$ cat src/rtl/one_four_demux_stream.sv
// Registered 1:4 stream demultiplexer: packets from one valid/ready input are
// steered to one of four lanes, each with its own one-entry output register.
module one_four_demux_stream #(
  parameter int WIDTH = 4
) (
  input  logic               clk,
  input  logic               rst,
  input  logic [1:0]         sel,
  input  logic [WIDTH-1:0]   din,
  input  logic               din_valid,
  input  logic               din_last,
  output logic               din_ready,
  output logic [4*WIDTH-1:0] dout,
  output logic [3:0]         dout_valid,
  output logic [3:0]         dout_last,
  input  logic [3:0]         dout_ready,
  output logic               busy,
  output logic [1:0]         lane
);

  // Handshake: a beat transfers on any rising edge where valid and ready are
  // both high; valid never waits on ready, and a holder keeps data/last
  // stable while valid is high and ready is low.

  typedef enum logic {
    IDLE  = 1'b0,
    ROUTE = 1'b1
  } state_t;

  state_t     state;
  state_t     state_next;
  logic [1:0] lock_sel;
  logic [1:0] lock_next;
  logic [1:0] tgt;
  logic       accept;

  always_ff @(posedge clk) begin
    if (rst) begin
      state    <= IDLE;
      lock_sel <= 2'd0;
    end else begin
      state    <= state_next;
      lock_sel <= lock_next;
    end
  end

  // The target lane only looks at sel on the first beat; once a packet is
  // in flight the locked lane is used so a packet never splits.
  always_comb begin
    tgt        = (state == ROUTE) ? lock_sel : sel;
    din_ready  = ~dout_valid[tgt] | dout_ready[tgt];
    accept     = din_valid & din_ready;
    state_next = state;
    lock_next  = lock_sel;
    case (state)
      IDLE: begin
        if (accept && !din_last) begin
          state_next = ROUTE;
          lock_next  = sel;
        end
      end
      ROUTE: begin
        if (accept && din_last) begin
          state_next = IDLE;
        end
      end
      default: state_next = IDLE;
    endcase
  end

  assign busy = (state == ROUTE);
  assign lane = tgt;

  for (genvar i = 0; i < 4; i++) begin : g_lane
    logic             push;
    logic             valid_q;
    logic             last_q;
    logic [WIDTH-1:0] data_q;

    assign push = accept && (tgt == 2'(i));

    // Push wins over pop so a full lane that drains and refills in the
    // same cycle keeps streaming one beat per clock.
    always_ff @(posedge clk) begin
      if (rst) begin
        valid_q <= 1'b0;
        last_q  <= 1'b0;
        data_q  <= '0;
      end else if (push) begin
        valid_q <= 1'b1;
        last_q  <= din_last;
        data_q  <= din;
      end else if (dout_ready[i]) begin
        valid_q <= 1'b0;
      end
    end

    assign dout_valid[i]              = valid_q;
    assign dout_last[i]               = last_q;
    assign dout[i*WIDTH +: WIDTH]     = data_q;
  end

endmodule

$ cat config.mk
export PLATFORM = ihp-sg13g2
export DESIGN_NAME = one_four_demux_stream
export DESIGN_NICKNAME = d
export VERILOG_FILES = /design/src/rtl/one_four_demux_stream.sv
export SDC_FILE = /design/constraint.sdc
export NUM_CORES = 1
export LEC_CHECK = 0
export CORE_AREA = 25 25 112 115
export CTS_CLUSTER_SIZE = 7
export DETAILED_ROUTE_END_ITERATION = 6
export DIE_AREA = 0 0 137 140
export DONT_BUFFER_PORTS = 1
export PLACE_DENSITY_LB_ADDON = 0.12
export SLEW_MARGIN = 10
export SYNTH_ARGS = -nofsm -noshare
export SYNTH_HDL_FRONTEND = slang
export SYNTH_SLANG_ARGS = --single-unit
$ cat constraint.sdc
create_clock -name clk -period 2.1 [get_ports clk]
set_input_delay 0.21 -clock clk [delete_from_list [all_inputs] [get_ports clk]]
set_output_delay 0.21 -clock clk [all_outputs]
set_load 0.02 [all_outputs]
Word-level counts from Yosys, hierarchy flattened
Index checks and enable logic that the tools add are counted.
{"block": "op_classes", "n_lt_le_gt_ge": 1, "eq_ne": 3, "n_mux": 16, "bitwise_logic": 4, "reduce_logical": 13}
{"cell": "$mux 1", "n": 12}
{"cell": "$reduce_bool 2->1", "n": 4}
{"cell": "$logic_and 1x1->1", "n": 6}
{"cell": "$bmux 1 s2", "n": 2}
{"cell": "$eq 2x2->1 const B", "n": 2}
{"cell": "$lt 2x3->1 const B", "n": 1}
{"cell": "$eq 2x1->1 const B", "n": 1}
{"cell": "$logic_not 2->1", "n": 1}
{"cell": "$mux 2", "n": 1}
{"cell": "$not 1->1", "n": 2}
{"cell": "$pmux 1 s2", "n": 1}
{"cell": "$reduce_and 2->1", "n": 1}
{"cell": "$and 1x1->1", "n": 1}
{"cell": "$logic_not 1->1", "n": 1}
{"cell": "$or 1x1->1", "n": 1}
{"block": "totals", "reg_bits": 27, "input_bits": 14, "out_inout_bits": 28, "word_cells": 51}

Logic depth before layout (Yosys ltp)
Gate-level depths: netlist (run 1).
{"block": "depth", "ltp_word": 9, "mapped_depth": 6, "depth_no_buf": 4}

Worst setup path after synthesis (run 1)
OpenSTA, ideal clock, no wires.
{"block": "synth_timing", "path_type": "flip-flop to flip-flop", "start": "register state (netlist: busy)", "end": "register g_lane[0].data_q[0]", "setup_ns": 0.128, "arrival_ns": 1.002, "required_ns": 1.972, "slack_ns": 0.970, "stages_incl_launch_ff": 7, "path_buffers": 2, "synth_period_minus_slack_ns": 1.130, "path_cell_list": "dfrbpq_1 -> mux2_1 -> buf_8 -> nor4_2 -> buf_8 -> nand2b_1 -> a21oi_2"}
{"block": "synth_via", "elab_chain_cells": 7, "elab_cells_between_ends": 10, "classes_between": "mux: 5; bitwise: 3; reduce/logical: 2"}
{"element": "start, declared", "line_no": "30", "text": "state_t state;"}
{"element": "start signal, assigned", "line_no": "42", "text": "state <= state_next;"}
{"element": "$mux 2 *", "line_no": "50", "text": "tgt = (state == ROUTE) ? lock_sel : sel;"}
{"element": "via lane[0]", "line_no": "18", "text": "output logic [1:0] lane"}
{"element": "$bmux 1 s2", "line_no": "51", "text": "din_ready = ~dout_valid[tgt] | dout_ready[tgt];"}
{"element": "$mux 1 (not written as such)", "line_no": "51"}
{"element": "$not 1->1", "line_no": "51"}
{"element": "$or 1x1->1", "line_no": "51"}
{"element": "$and 1x1->1", "line_no": "52", "text": "accept = din_valid & din_ready;"}
{"element": "$logic_and 1x1->1 *", "line_no": "80", "text": "assign push = accept && (tgt == 2'(i));"}
{"element": "end signal, assigned", "line_no": "92", "text": "data_q <= din;"}
{"element": "end, declared", "line_no": "78", "text": "logic [WIDTH-1:0] data_q;"}
The timed path passes the listed nets; every way through them passes the cells marked *. The select of a mux whose other input is x is not followed.
A chain may end at the register's enable or synchronous reset.

Worst setup path in the final report (run 1)
{"block": "layout_timing", "start": "register state (netlist: busy)", "end": "output port din_ready"}
{"block": "layout_via", "elab_chain_cells": 5, "elab_cells_between_ends": 7, "classes_between": "mux: 5; bitwise: 2"}
{"element": "$mux 2 *", "line_no": "50"}
{"element": "via lane[1]", "line_no": "18"}
{"element": "$bmux 1 s2", "line_no": "51"}
{"element": "$mux 1 (not written as such)", "line_no": "51"}
{"element": "$not 1->1", "line_no": "51"}
{"element": "$or 1x1->1 *", "line_no": "51"}
{"element": "end, declared", "line_no": "12", "text": "output logic din_ready,"}
Marks and branches as above.

==> results of run 1 <==
## power by group through the flow
stage	combinational (mW)	clock [mW]	sequential, mW
2_1_floorplan	0.0885	0	0.746
3_3_place_gp	0.0771	0	0.757
3_5_place_dp	0.0781	0	0.757
4_1_cts	0.0785	0.207	0.747
5_1_grt	0.0884	0.229	0.748
6_report	0.0788	0.197	0.746
## metal layers
metal   vias to the layer above  track usage  routed length, µm
Metal1                      516            -                  -
Metal4                        0            0                 33
Metal3                        4      0.06455               2391
Metal2                      456      0.09615               2833
Metal5                        -            0                  0
## stage by stage
stage | cells | cell area, µm² | utilization | setup WS (ns)
2_1_floorplan | 171 | 2752 | - | 0.9698
3_3_place_gp | 156 | 2586 | 0.3442 | 0.5642
3_5_place_dp | 156 | 2586 | 0.3442 | 0.5149
4_1_cts | 162 | 2664 | 0.3546 | 0.4608
5_1_grt | 162 | 2664 | 0.3546 | 0.3588
6_report | 162 | 2664 | 0.3546 | 0.4862
## worst paths after layout
check                                          end  cells after the start
setup / recovery                         din_ready                      4
hold / removal      g_lane[2].valid_q$_SDFFE_PP0P_                      1
setup reg to reg  g_lane[3].data_q[1]$_SDFFE_PP0P_                      4
hold reg to reg           lock_sel[0]$_SDFFE_PP0P_                      2
## layout by cell type, fill, tap and decap left out, types with 2 or more instances in the layout
master    Yosys  final
o21ai_1      11     11
nand2_1       4      4
nand2_2       5      5
nand2b_1     10     10
mux2_1       12     12
tiehi         1     27
inv_1         3      4
and2_1        7      7
nor2_1        3      3
nor4_1        2      2
a21oi_1      15     15
nand3_1      10     10
buf_4         1      5
dfrbpq_1     27     27
buf_1        12      2
nor2b_1       6      6
a22oi_1       2      2
a21oi_2       5      5
## registers in the layout, indices dropped and copies added, names as in the netlist
register / cells
g_lane.valid_q: 4
g_lane.last_q: 4
busy: 1
lock_sel: 2
g_lane.data_q: 16
## logic make-up after synthesis
kind of cell | Yosys count | synth area share
and+or+nand+nor | 52 | 0.1904
AOI/OAI and AO/OA | 33 | 0.1288
DFF | 27 | 0.5159
buffers and inverters | 20 | 0.07714
muxes | 12 | 0.08493
other | 1 | 0.002831
## area by class of cell
| cell class | count | share of cell area |
|---|---|---|
| clock buffer | 5 | 0.02725 |
| clock inverter | 1 | 0.002044 |
| inverter | 3 | 0.006131 |
| multi-input combinational | 97 | 0.3890 |
| sequential | 27 | 0.4966 |
| tie | 27 | 0.07357 |
| timing repair buffer | 2 | 0.005450 |
==> flow_summary_export.csv, run 1 <==
group,metric,value,unit
layout,multi_input_area,0.001036,mm²
critical_path,crit_slowest_cell,"dfrbpq_1",
min_path,min-delay-start,"rst",
critical_path,critPathLaunchType,"flop",
cts,h-tree-depth,2,
drt,wl_per_cell,32.46,µm
drt,routed-via-count,976,
synth,synth_top_area_frac,0.5159,
synth,syn_avg_cell_area,17.68,µm²
sta,fin_tns_setup,0,ns
cts,cts_tree,"done",
critical_path,rrSetupSlack,0.53,ns
global_route,grt_pass1_vias,1049,
drt,drt-initial-drc-count,30,
power_and_ir_drop,pwr_density_cell,383.4,mW/mm²
synth,synth_flop_cell,"dfrbpq_1",
min_path,hold_class,"input port to flop",
floorplan,ioPinCount,42,
synth,ys_types,25,
power_and_ir_drop,switching_share,0.1721,
critical_path,critical_path.max_fanout,7,
sta,period_share,0.7685,
sta,clock.fmax,619.7,MHz
sta,finClkSkew,0.004503,ns
sta,whs,0.06301,ns
synth,synth_commonest_cells,"dfrbpq_1 (27), a21oi_1 (15), buf_1 (12), mux2_1 (12), o21ai_1 (11)",
sta,slew_viol_final,0,
power_and_ir_drop,p_seq_frac,0.730,
critical_path,crit_type,"flop to primary output",
place,io_buffers,0,
drt,via_per_inst,6.025,
cts,clock_sinks,27,
critical_path,setup.worst_path.start,"busy$_SDFF_PP0_",
sta,timing.final.hold_violations,0,
synth,yosysMostFrequentCell,"dfrbpq_1",
sta,setup-violations-final,0,
cts,clock_latency,0.20,ns
drt,totalWireLength,5258,µm
cts,hold_buffers,0,
global_route,gr-total-overflow,0,
global_route,grt_max_degree,25,
cts,numCtsBuffers,5,
global_route,grt_usage,0.03923,
critical_path,crit_path_end_kind,"primary output",
critical_path,crit_top_cell,"mux2_1",
floorplan,rows,23,
layout,n_antenna_cell,0,
run_status,status,"complete, no violations",
synth,syn_inst,145,
floorplan,initial_core_util,0.3413,
drt,antenna_left,0,
power_and_ir_drop,p_comb_frac,0.077,
place,gp_congestion,0.4843,
synth,ys_ff_latch,27,
layout,drive_gt1_frac,0.1049,
synth,ys_seq_area_frac,0.5159,
critical_path,max_stage_delay,0.32,ns
global_route,antenna_found_initial,0,
floorplan,core-area,0.007512,mm²
cts,clkSlewWorstSetupHoldPaths,0.05,ns
power_and_ir_drop,total_power,1.021,mW
sta,drv_fanout,0,
floorplan,dieArea,0.01918,mm²
critical_path,worstPathArrival,1.40,ns
place,hpwl,4256,µm
sta,tightest_slew,0.4970,ns
layout,areaGrowthSynthToFinish,3.892,%
sta,fin_crit,1.614,ns
synth,yosysTopAreaCell,"dfrbpq_1",
cts,cts-root-buf,"buf_4",
power_and_ir_drop,pwr-share-clk,0.193,
layout,nFillCells,489,
global_route,grt_pass1_wl,8020,µm
synth,netlist_area,0.002564,mm²
sta,rsz0062_at_grt,"false",
layout,fin_nets,177,
drt,drcViolationCount,0,
synth,synth.area.top_cells,"dfrbpq_1 (52%), mux2_1 (8.5%), a21oi_1 (5.3%)",
critical_path,r2r_start,"busy$_SDFF_PP0_",
run,drv_cap,0,
power_and_ir_drop,p_sw,175.8,µW
critical_path,critical_path_buf_inv_count,1,
drt,first_pass_iters,2,
cts,cts_setup_buffers,0,
floorplan,die_w,137,µm
critical_path,cp_cell_sequence,"mux2_1 > buf_1 > mux2_1 > mux2_1",
synth,synth_warnings,1,
layout,seq_area,0.001323,mm²
power_and_ir_drop,ir_drop,1738,µV
critical_path,worst_path_dominant_cell_family,"multiplexers",
critical_path,crit_required,1.89,ns
power_and_ir_drop,p_leak,310.5,nW
cts,cts_buffer_depth,2,
power_and_ir_drop,p_int,845.0,µW
floorplan,dieHeight,140,µm
cts,cts_resized,0,
sta,slew_headroom,0.8018,
floorplan,nWellTaps,0,
No activity file was read; power rests on OpenSTA's default activity.
==> run 2, diff against run 1 <==
==> constraint.sdc (replaced) <==
create_clock -name clk -period 1.4 [get_ports clk]
set_input_delay 0.14 -clock clk [delete_from_list [all_inputs] [get_ports clk]]
set_output_delay 0.14 -clock clk [all_outputs]
set_load 0.02 [all_outputs]
==> run 2 against run 1 <==
Flip-flop and latch count is the same; global-route usage grew 0.12 points; final cell count grew 5.6%; non-clock buffer count grew 9; clock skew is essentially flat; register-to-register slack lost 0.31 ns; hold slack lost 0.023 ns; critical path depth is the same; largest power group unchanged.
==> flow_summary_export.csv, run 2 (synthesis results as in run 1) <==
group,metric,value,unit
layout,top_register,"g_lane.data_q",
global_route,grt_max_degree,16,
drt,drt-initial-drc-count,54,
cts,cts-root-buf,"buf_4",
drt,wl_per_cell,32.44,µm
floorplan,initial_core_util,0.3413,
layout,final_common_cell,"tiehi",
critical_path,setup.worst_path.start,"busy$_SDFF_PP0_",
layout,layout.cells.most_common_list,"tiehi (27), dfrbpq_1 (26), a21oi_1 (15)",
global_route,grt_pass1_wl,8323,µm
critical_path,worstPathArrival,1.15,ns
layout,final_cells,171,
floorplan,core-area,0.007512,mm²
sta,slew_headroom,0.9173,
drt,routed.top_layer,"Metal4",
sta,rsz0062_at_grt,"false",
global_route,grt_usage,0.04041,
drt,totalWireLength,5548,µm
drt,wl_metal2,2989,µm
sta,tightest_slew,0.2075,ns
floorplan,die_w,137,µm
cts,cts_tree,"done",
sta,slew_viol_final,0,
sta,fin_tns_setup,0,ns
floorplan,nWellTaps,0,
drt,routed-via-count,1002,
drt,antenna_left,0,
min_path,hold_class,"input port to flop",
place,io_buffers,0,
sta,fin_crit,1.294,ns
drt,first_pass_iters,4,
layout,largest_reg_flops,16,
power_and_ir_drop,ir_drop,3407,µV
power_and_ir_drop,p_leak,300.5,nW
floorplan,dieArea,0.01918,mm²
drt,via_per_inst,5.860,
sta,finClkSkew,0.004915,ns
global_route,grt_pass1_vias,1066,
global_route,antenna_found_initial,0,
layout,drive_gt1_frac,0.1228,
sta,drv_fanout,0,
cts,clock_latency,0.19,ns
place,gp_congestion,0.4892,
cts,cts_setup_buffers,0,
cts,h-tree-depth,2,
cts,clkSlewWorstSetupHoldPaths,0.05,ns
drt,drcViolationCount,0,
run_status,status,"complete, no violations",
global_route,gr-total-overflow,0,
critical_path,critPathLaunchType,"flop",
critical_path,crit_type,"flop to primary output",
drt,dr_wl_metal4,96,µm
layout,n_antenna_cell,0,
place,hpwl,4303,µm
min_path,min-delay-start,"din[1]",
sta,timing.final.hold_violations,0,
critical_path,r2r_start,"busy$_SDFF_PP0_",
sta,clock.fmax,772.6,MHz
power_and_ir_drop,pwr_density_cell,557.5,mW/mm²
place,dp.cells,160,
power_and_ir_drop,total_power,1.551,mW
drt,metal3_length,2462,µm
floorplan,ioPinCount,42,
critical_path,critical_path.max_fanout,7,
layout,areaGrowthSynthToFinish,8.493,%
cts,cts_buffer_depth,2,
sta,setup-violations-final,0,
floorplan,dieHeight,140,µm
run,drv_cap,0,
critical_path,crit_required,1.26,ns
sta,period_share,0.9245,
cts,clock_sinks,27,
layout,fin_nets,186,
floorplan,rows,23,
layout,reg_top3,"g_lane.data_q x16, g_lane.last_q x4, g_lane.valid_q x4",
cts,numCtsBuffers,5,
critical_path,crit_path_end_kind,"primary output",
[run 2: per-layer routing]
layer / vias up / track usage
Metal3: 13 / 0.06490
Metal2: 451 / 0.1011
Metal5: - / 0
Metal1: 538 / -
Metal4: 0 / 0
[run 2: power by group]
part           total [mW]  switching (mW)  internal, mW
Clock               0.295           0.161         0.134
Combinational       0.138          0.0770        0.0610
Sequential           1.12          0.0335          1.08
[run 2: what timing repair did]
action                                 CTS  global route
setup endpoints to repair                1             1
gates resized for setup                  1             2
pin swaps                                0             0
endpoints found under the hold margin    6             6
hold buffers                             3             2
[run 2: per-stage QoR]
stage	setup slack [ns]	hold slack (ns)	cell area (µm²)	util
floorplan	0.2698	0.2392	2752	-
global placement	0.1613	0.2107	2616	0.3483
detailed placement	0.1445	0.2110	2616	0.3483
CTS	0.02898	0.001137	2745	0.3655
global route	0.004753	0.02526	2781	0.3703
finish	0.1057	0.03957	2781	0.3703
[run 2: worst max-delay path: stages, from the launching register on]
cell and delay (ns):
dfrbpq_2 0.23, mux2_2 0.23, buf_1 0.12, mux2_1 0.18, mux2_2 0.20
[run 2: area by class of cell]
class                   instances  area [µm²]
clock buffers                   5       72.58
multi-input cells              97        1040
fillers                       495        4730
flip-flops and latches         27        1325
tie cells                      27       196.0
inverters                       3       16.33
repair buffers                 11       127.0
clock inverters                 1       5.443
[run 2: path summary, 6_finish.rpt]
path / endpoint / slack, ns / cells after the start
worst min-delay path: g_lane[0].data_q[1]$_SDFFE_PP0P_ / 0.04 / 2
worst max-delay path: din_ready / 0.11 / 4
worst max register to register: busy$_SDFF_PP0_ / 0.22 / 5
worst min register to register: lock_sel[0]$_SDFFE_PP0P_ / 0.31 / 2
==> run 3, diff against run 2 <==
--- a/config.mk
+++ b/config.mk
@@ -11,6 +11,7 @@
 export DIE_AREA = 0 0 137 140
 export DONT_BUFFER_PORTS = 1
 export PLACE_DENSITY_LB_ADDON = 0.12
+export RECOVER_POWER = 50
 export SLEW_MARGIN = 10
 export SYNTH_ARGS = -nofsm -noshare
 export SYNTH_HDL_FRONTEND = slang
==> constraint.sdc (replaced) <==
create_clock -name clk -period 1.4 [get_ports clk]
set_input_delay 0.14 -clock clk [delete_from_list [all_inputs] [get_ports clk]]
set_output_delay 0.14 -clock clk [all_outputs]
set_load 0.1 [all_outputs]
==> run 3 against run 2 <==
Worst setup slack improved by 0.028 ns; sequential power about the same; sequential share of layout area decreased by 3.1 points; register-to-register slack got worse by 0.07 ns; clock power increased by 9.5%; die area unchanged; utilization increased by 2.5 points; global-route usage increased by 0.10 points.
==> flow_summary_export.csv, run 3 (synthesis results as in run 1) <==
group,metric,value,unit
place,pre_cts_ws,0.1612,ns
cts,cts_setup_buffers,0,
cts,h-tree-depth,2,
drt,totalWireLength,5623,µm
place,post_dp_cell_area,0.002814,mm²
drt,wl_per_cell,28.40,µm
drt,via_per_inst,5.449,
global_route,antenna_found_initial,0,
sta,rsz0062_at_grt,"false",
critical_path,crit_top_cell,"mux2_1",
sta,period_share,0.9044,
cts,cts_buffer_depth,2,
critical_path,worstPathArrival,1.13,ns
critical_path,crit_required,1.26,ns
place,hpwl,4392,µm
sta,tightest_slew,0.4338,ns
global_route,grt_pass1_vias,1132,
critical_path,endpoint,"din_ready",
floorplan,core-area,0.007512,mm²
sta,fin_tns_setup,0,ns
critical_path,max_stage_delay,0.24,ns
power_and_ir_drop,ir_drop,3974,µV
sta,clock.fmax,789.8,MHz
sta,slew_viol_final,0,
critical_path,critical_path_buf_inv_count,1,
critical_path,worst_path_dominant_cell_family,"multiplexers",
critical_path,crit_slowest_cell,"mux2_2",
floorplan,nWellTaps,0,
critical_path,crit_type,"flop to primary output",
cts,cts_tree,"done",
layout,final_cells,198,
cts,clock_sinks,27,
global_route,grt_max_degree,14,
drt,antenna_left,0,
floorplan,ioPinCount,42,
floorplan,dieHeight,140,µm
layout,post-route-util,0.3957,
power_and_ir_drop,pwr_density_cell,570.4,mW/mm²
drt,drt-initial-drc-count,52,
layout,largest_reg_flops,16,
layout,n_antenna_cell,0,
floorplan,dieArea,0.01918,mm²
critical_path,critical_path.max_fanout,7,
sta,fin_crit,1.266,ns
critical_path,crit_path_end_kind,"primary output",
layout,final_common_cell,"buf_1",
global_route,grt_usage,0.04144,
sta,slew_headroom,0.8270,
layout,layout.cells.most_common_list,"buf_1 (34), tiehi (27), dfrbpq_1 (26)",
sta,finClkSkew,0.006959,ns
floorplan,initial_core_util,0.3413,
layout,reg_top3,"g_lane.data_q x16, g_lane.last_q x4, g_lane.valid_q x4",
sta,drv_fanout,0,
layout,drive_gt1_frac,0.1010,
cts,cts-root-buf,"buf_4",
global_route,gr-total-overflow,0,
critical_path,r2r-end,"g_lane[0].data_q[2]$_SDFFE_PP0P_",
floorplan,die_w,137,µm
drt,drcViolationCount,0,
drt,first_pass_iters,4,
power_and_ir_drop,p_leak,288.7,nW
layout,areaGrowthSynthToFinish,15.92,%
critical_path,crit_cells,4,
cts,clock_latency,0.20,ns
critical_path,rrSetupSlack,0.15,ns
min_path,hold_class,"input port to flop",
critical_path,r2r_start,"busy$_SDFF_PP0_",
layout,top_register,"g_lane.data_q",
place,dp.cells,185,
sta,timing.final.hold_violations,0,
layout,fin_nets,211,
floorplan,rows,23,
global_route,grt_pass1_wl,8481,µm
sta,worst_slack,0.1338,ns
cts,clkSlewWorstSetupHoldPaths,0.05,ns
run_status,status,"complete, no violations",
critical_path,setup.worst_path.start,"busy$_SDFF_PP0_",
cts,numCtsBuffers,5,
drt,routed-via-count,1079,
run,drv_cap,0,
place,gp_congestion,0.5012,
layout,fin_area,0.002972,mm²
sta,setup-violations-final,0,
critical_path,critPathLaunchType,"flop",
critical_path,worstRegToRegCells,5,
critical_path,cp_cell_sequence,"mux2_2 > mux2_1 > mux2_1 > buf_8",
place,io_buffers,0,
run 3: power by group:
group	switching [mW]	internal, mW
combinational	0.209	0.0688
sequential	0.0121	1.08
clock	0.172	0.150
run 3: metrics by stage:
step           power (mW)  hold slack (ns)
3_3_place_gp        1.374           0.2094
4_1_cts             1.704          0.03316
3_5_place_dp        1.377           0.2094
5_1_grt             1.759          0.02750
2_1_floorplan       1.358           0.2392
6_report            1.695          0.03604
run 3: worst min path at each step:
| stage | startpoint | endpoint | slack (ns) | depth (start not counted) |
|---|---|---|---|---|
| final | din[1] | g_lane[0].data_q[1]$_SDFFE_PP0P_ | 0.04 | 2 |
| after global routing | din[1] | g_lane[0].data_q[1]$_SDFFE_PP0P_ | 0.03 | 2 |
| after floorplan | din[0] | g_lane[0].data_q[0]$_SDFFE_PP0P_ | 0.24 | 2 |
| after global placement | rst | g_lane[2].valid_q$_SDFFE_PP0P_ | 0.21 | 1 |
| after CTS | din[3] | g_lane[0].data_q[3]$_SDFFE_PP0P_ | 0.03 | 2 |
| after detailed placement | rst | g_lane[0].last_q$_SDFFE_PP0P_ | 0.21 | 1 |
run 3: what timing repair did:
action | in CTS | in global routing
endpoints found under the hold margin | 13 | 0
resized for setup | 0 | 1
endpoints found under the setup margin | 0 | 1
hold buffers | 3 | 0
run 3: layout make-up:
class,count,area [µm²]
clock inverter,1,5.443
inverter,3,16.33
timing repair buffer,36,304.8
fill,503,4540
sequential,27,1325
tie,27,196.0
multi-input combinational,97,1038
clock buffer,7,87.09
run 3: layer usage:
metal	global-route usage	wire length, µm
Metal5	0	0
Metal4	0	11
Metal3	0.06275	2435
Metal2	0.1087	3177
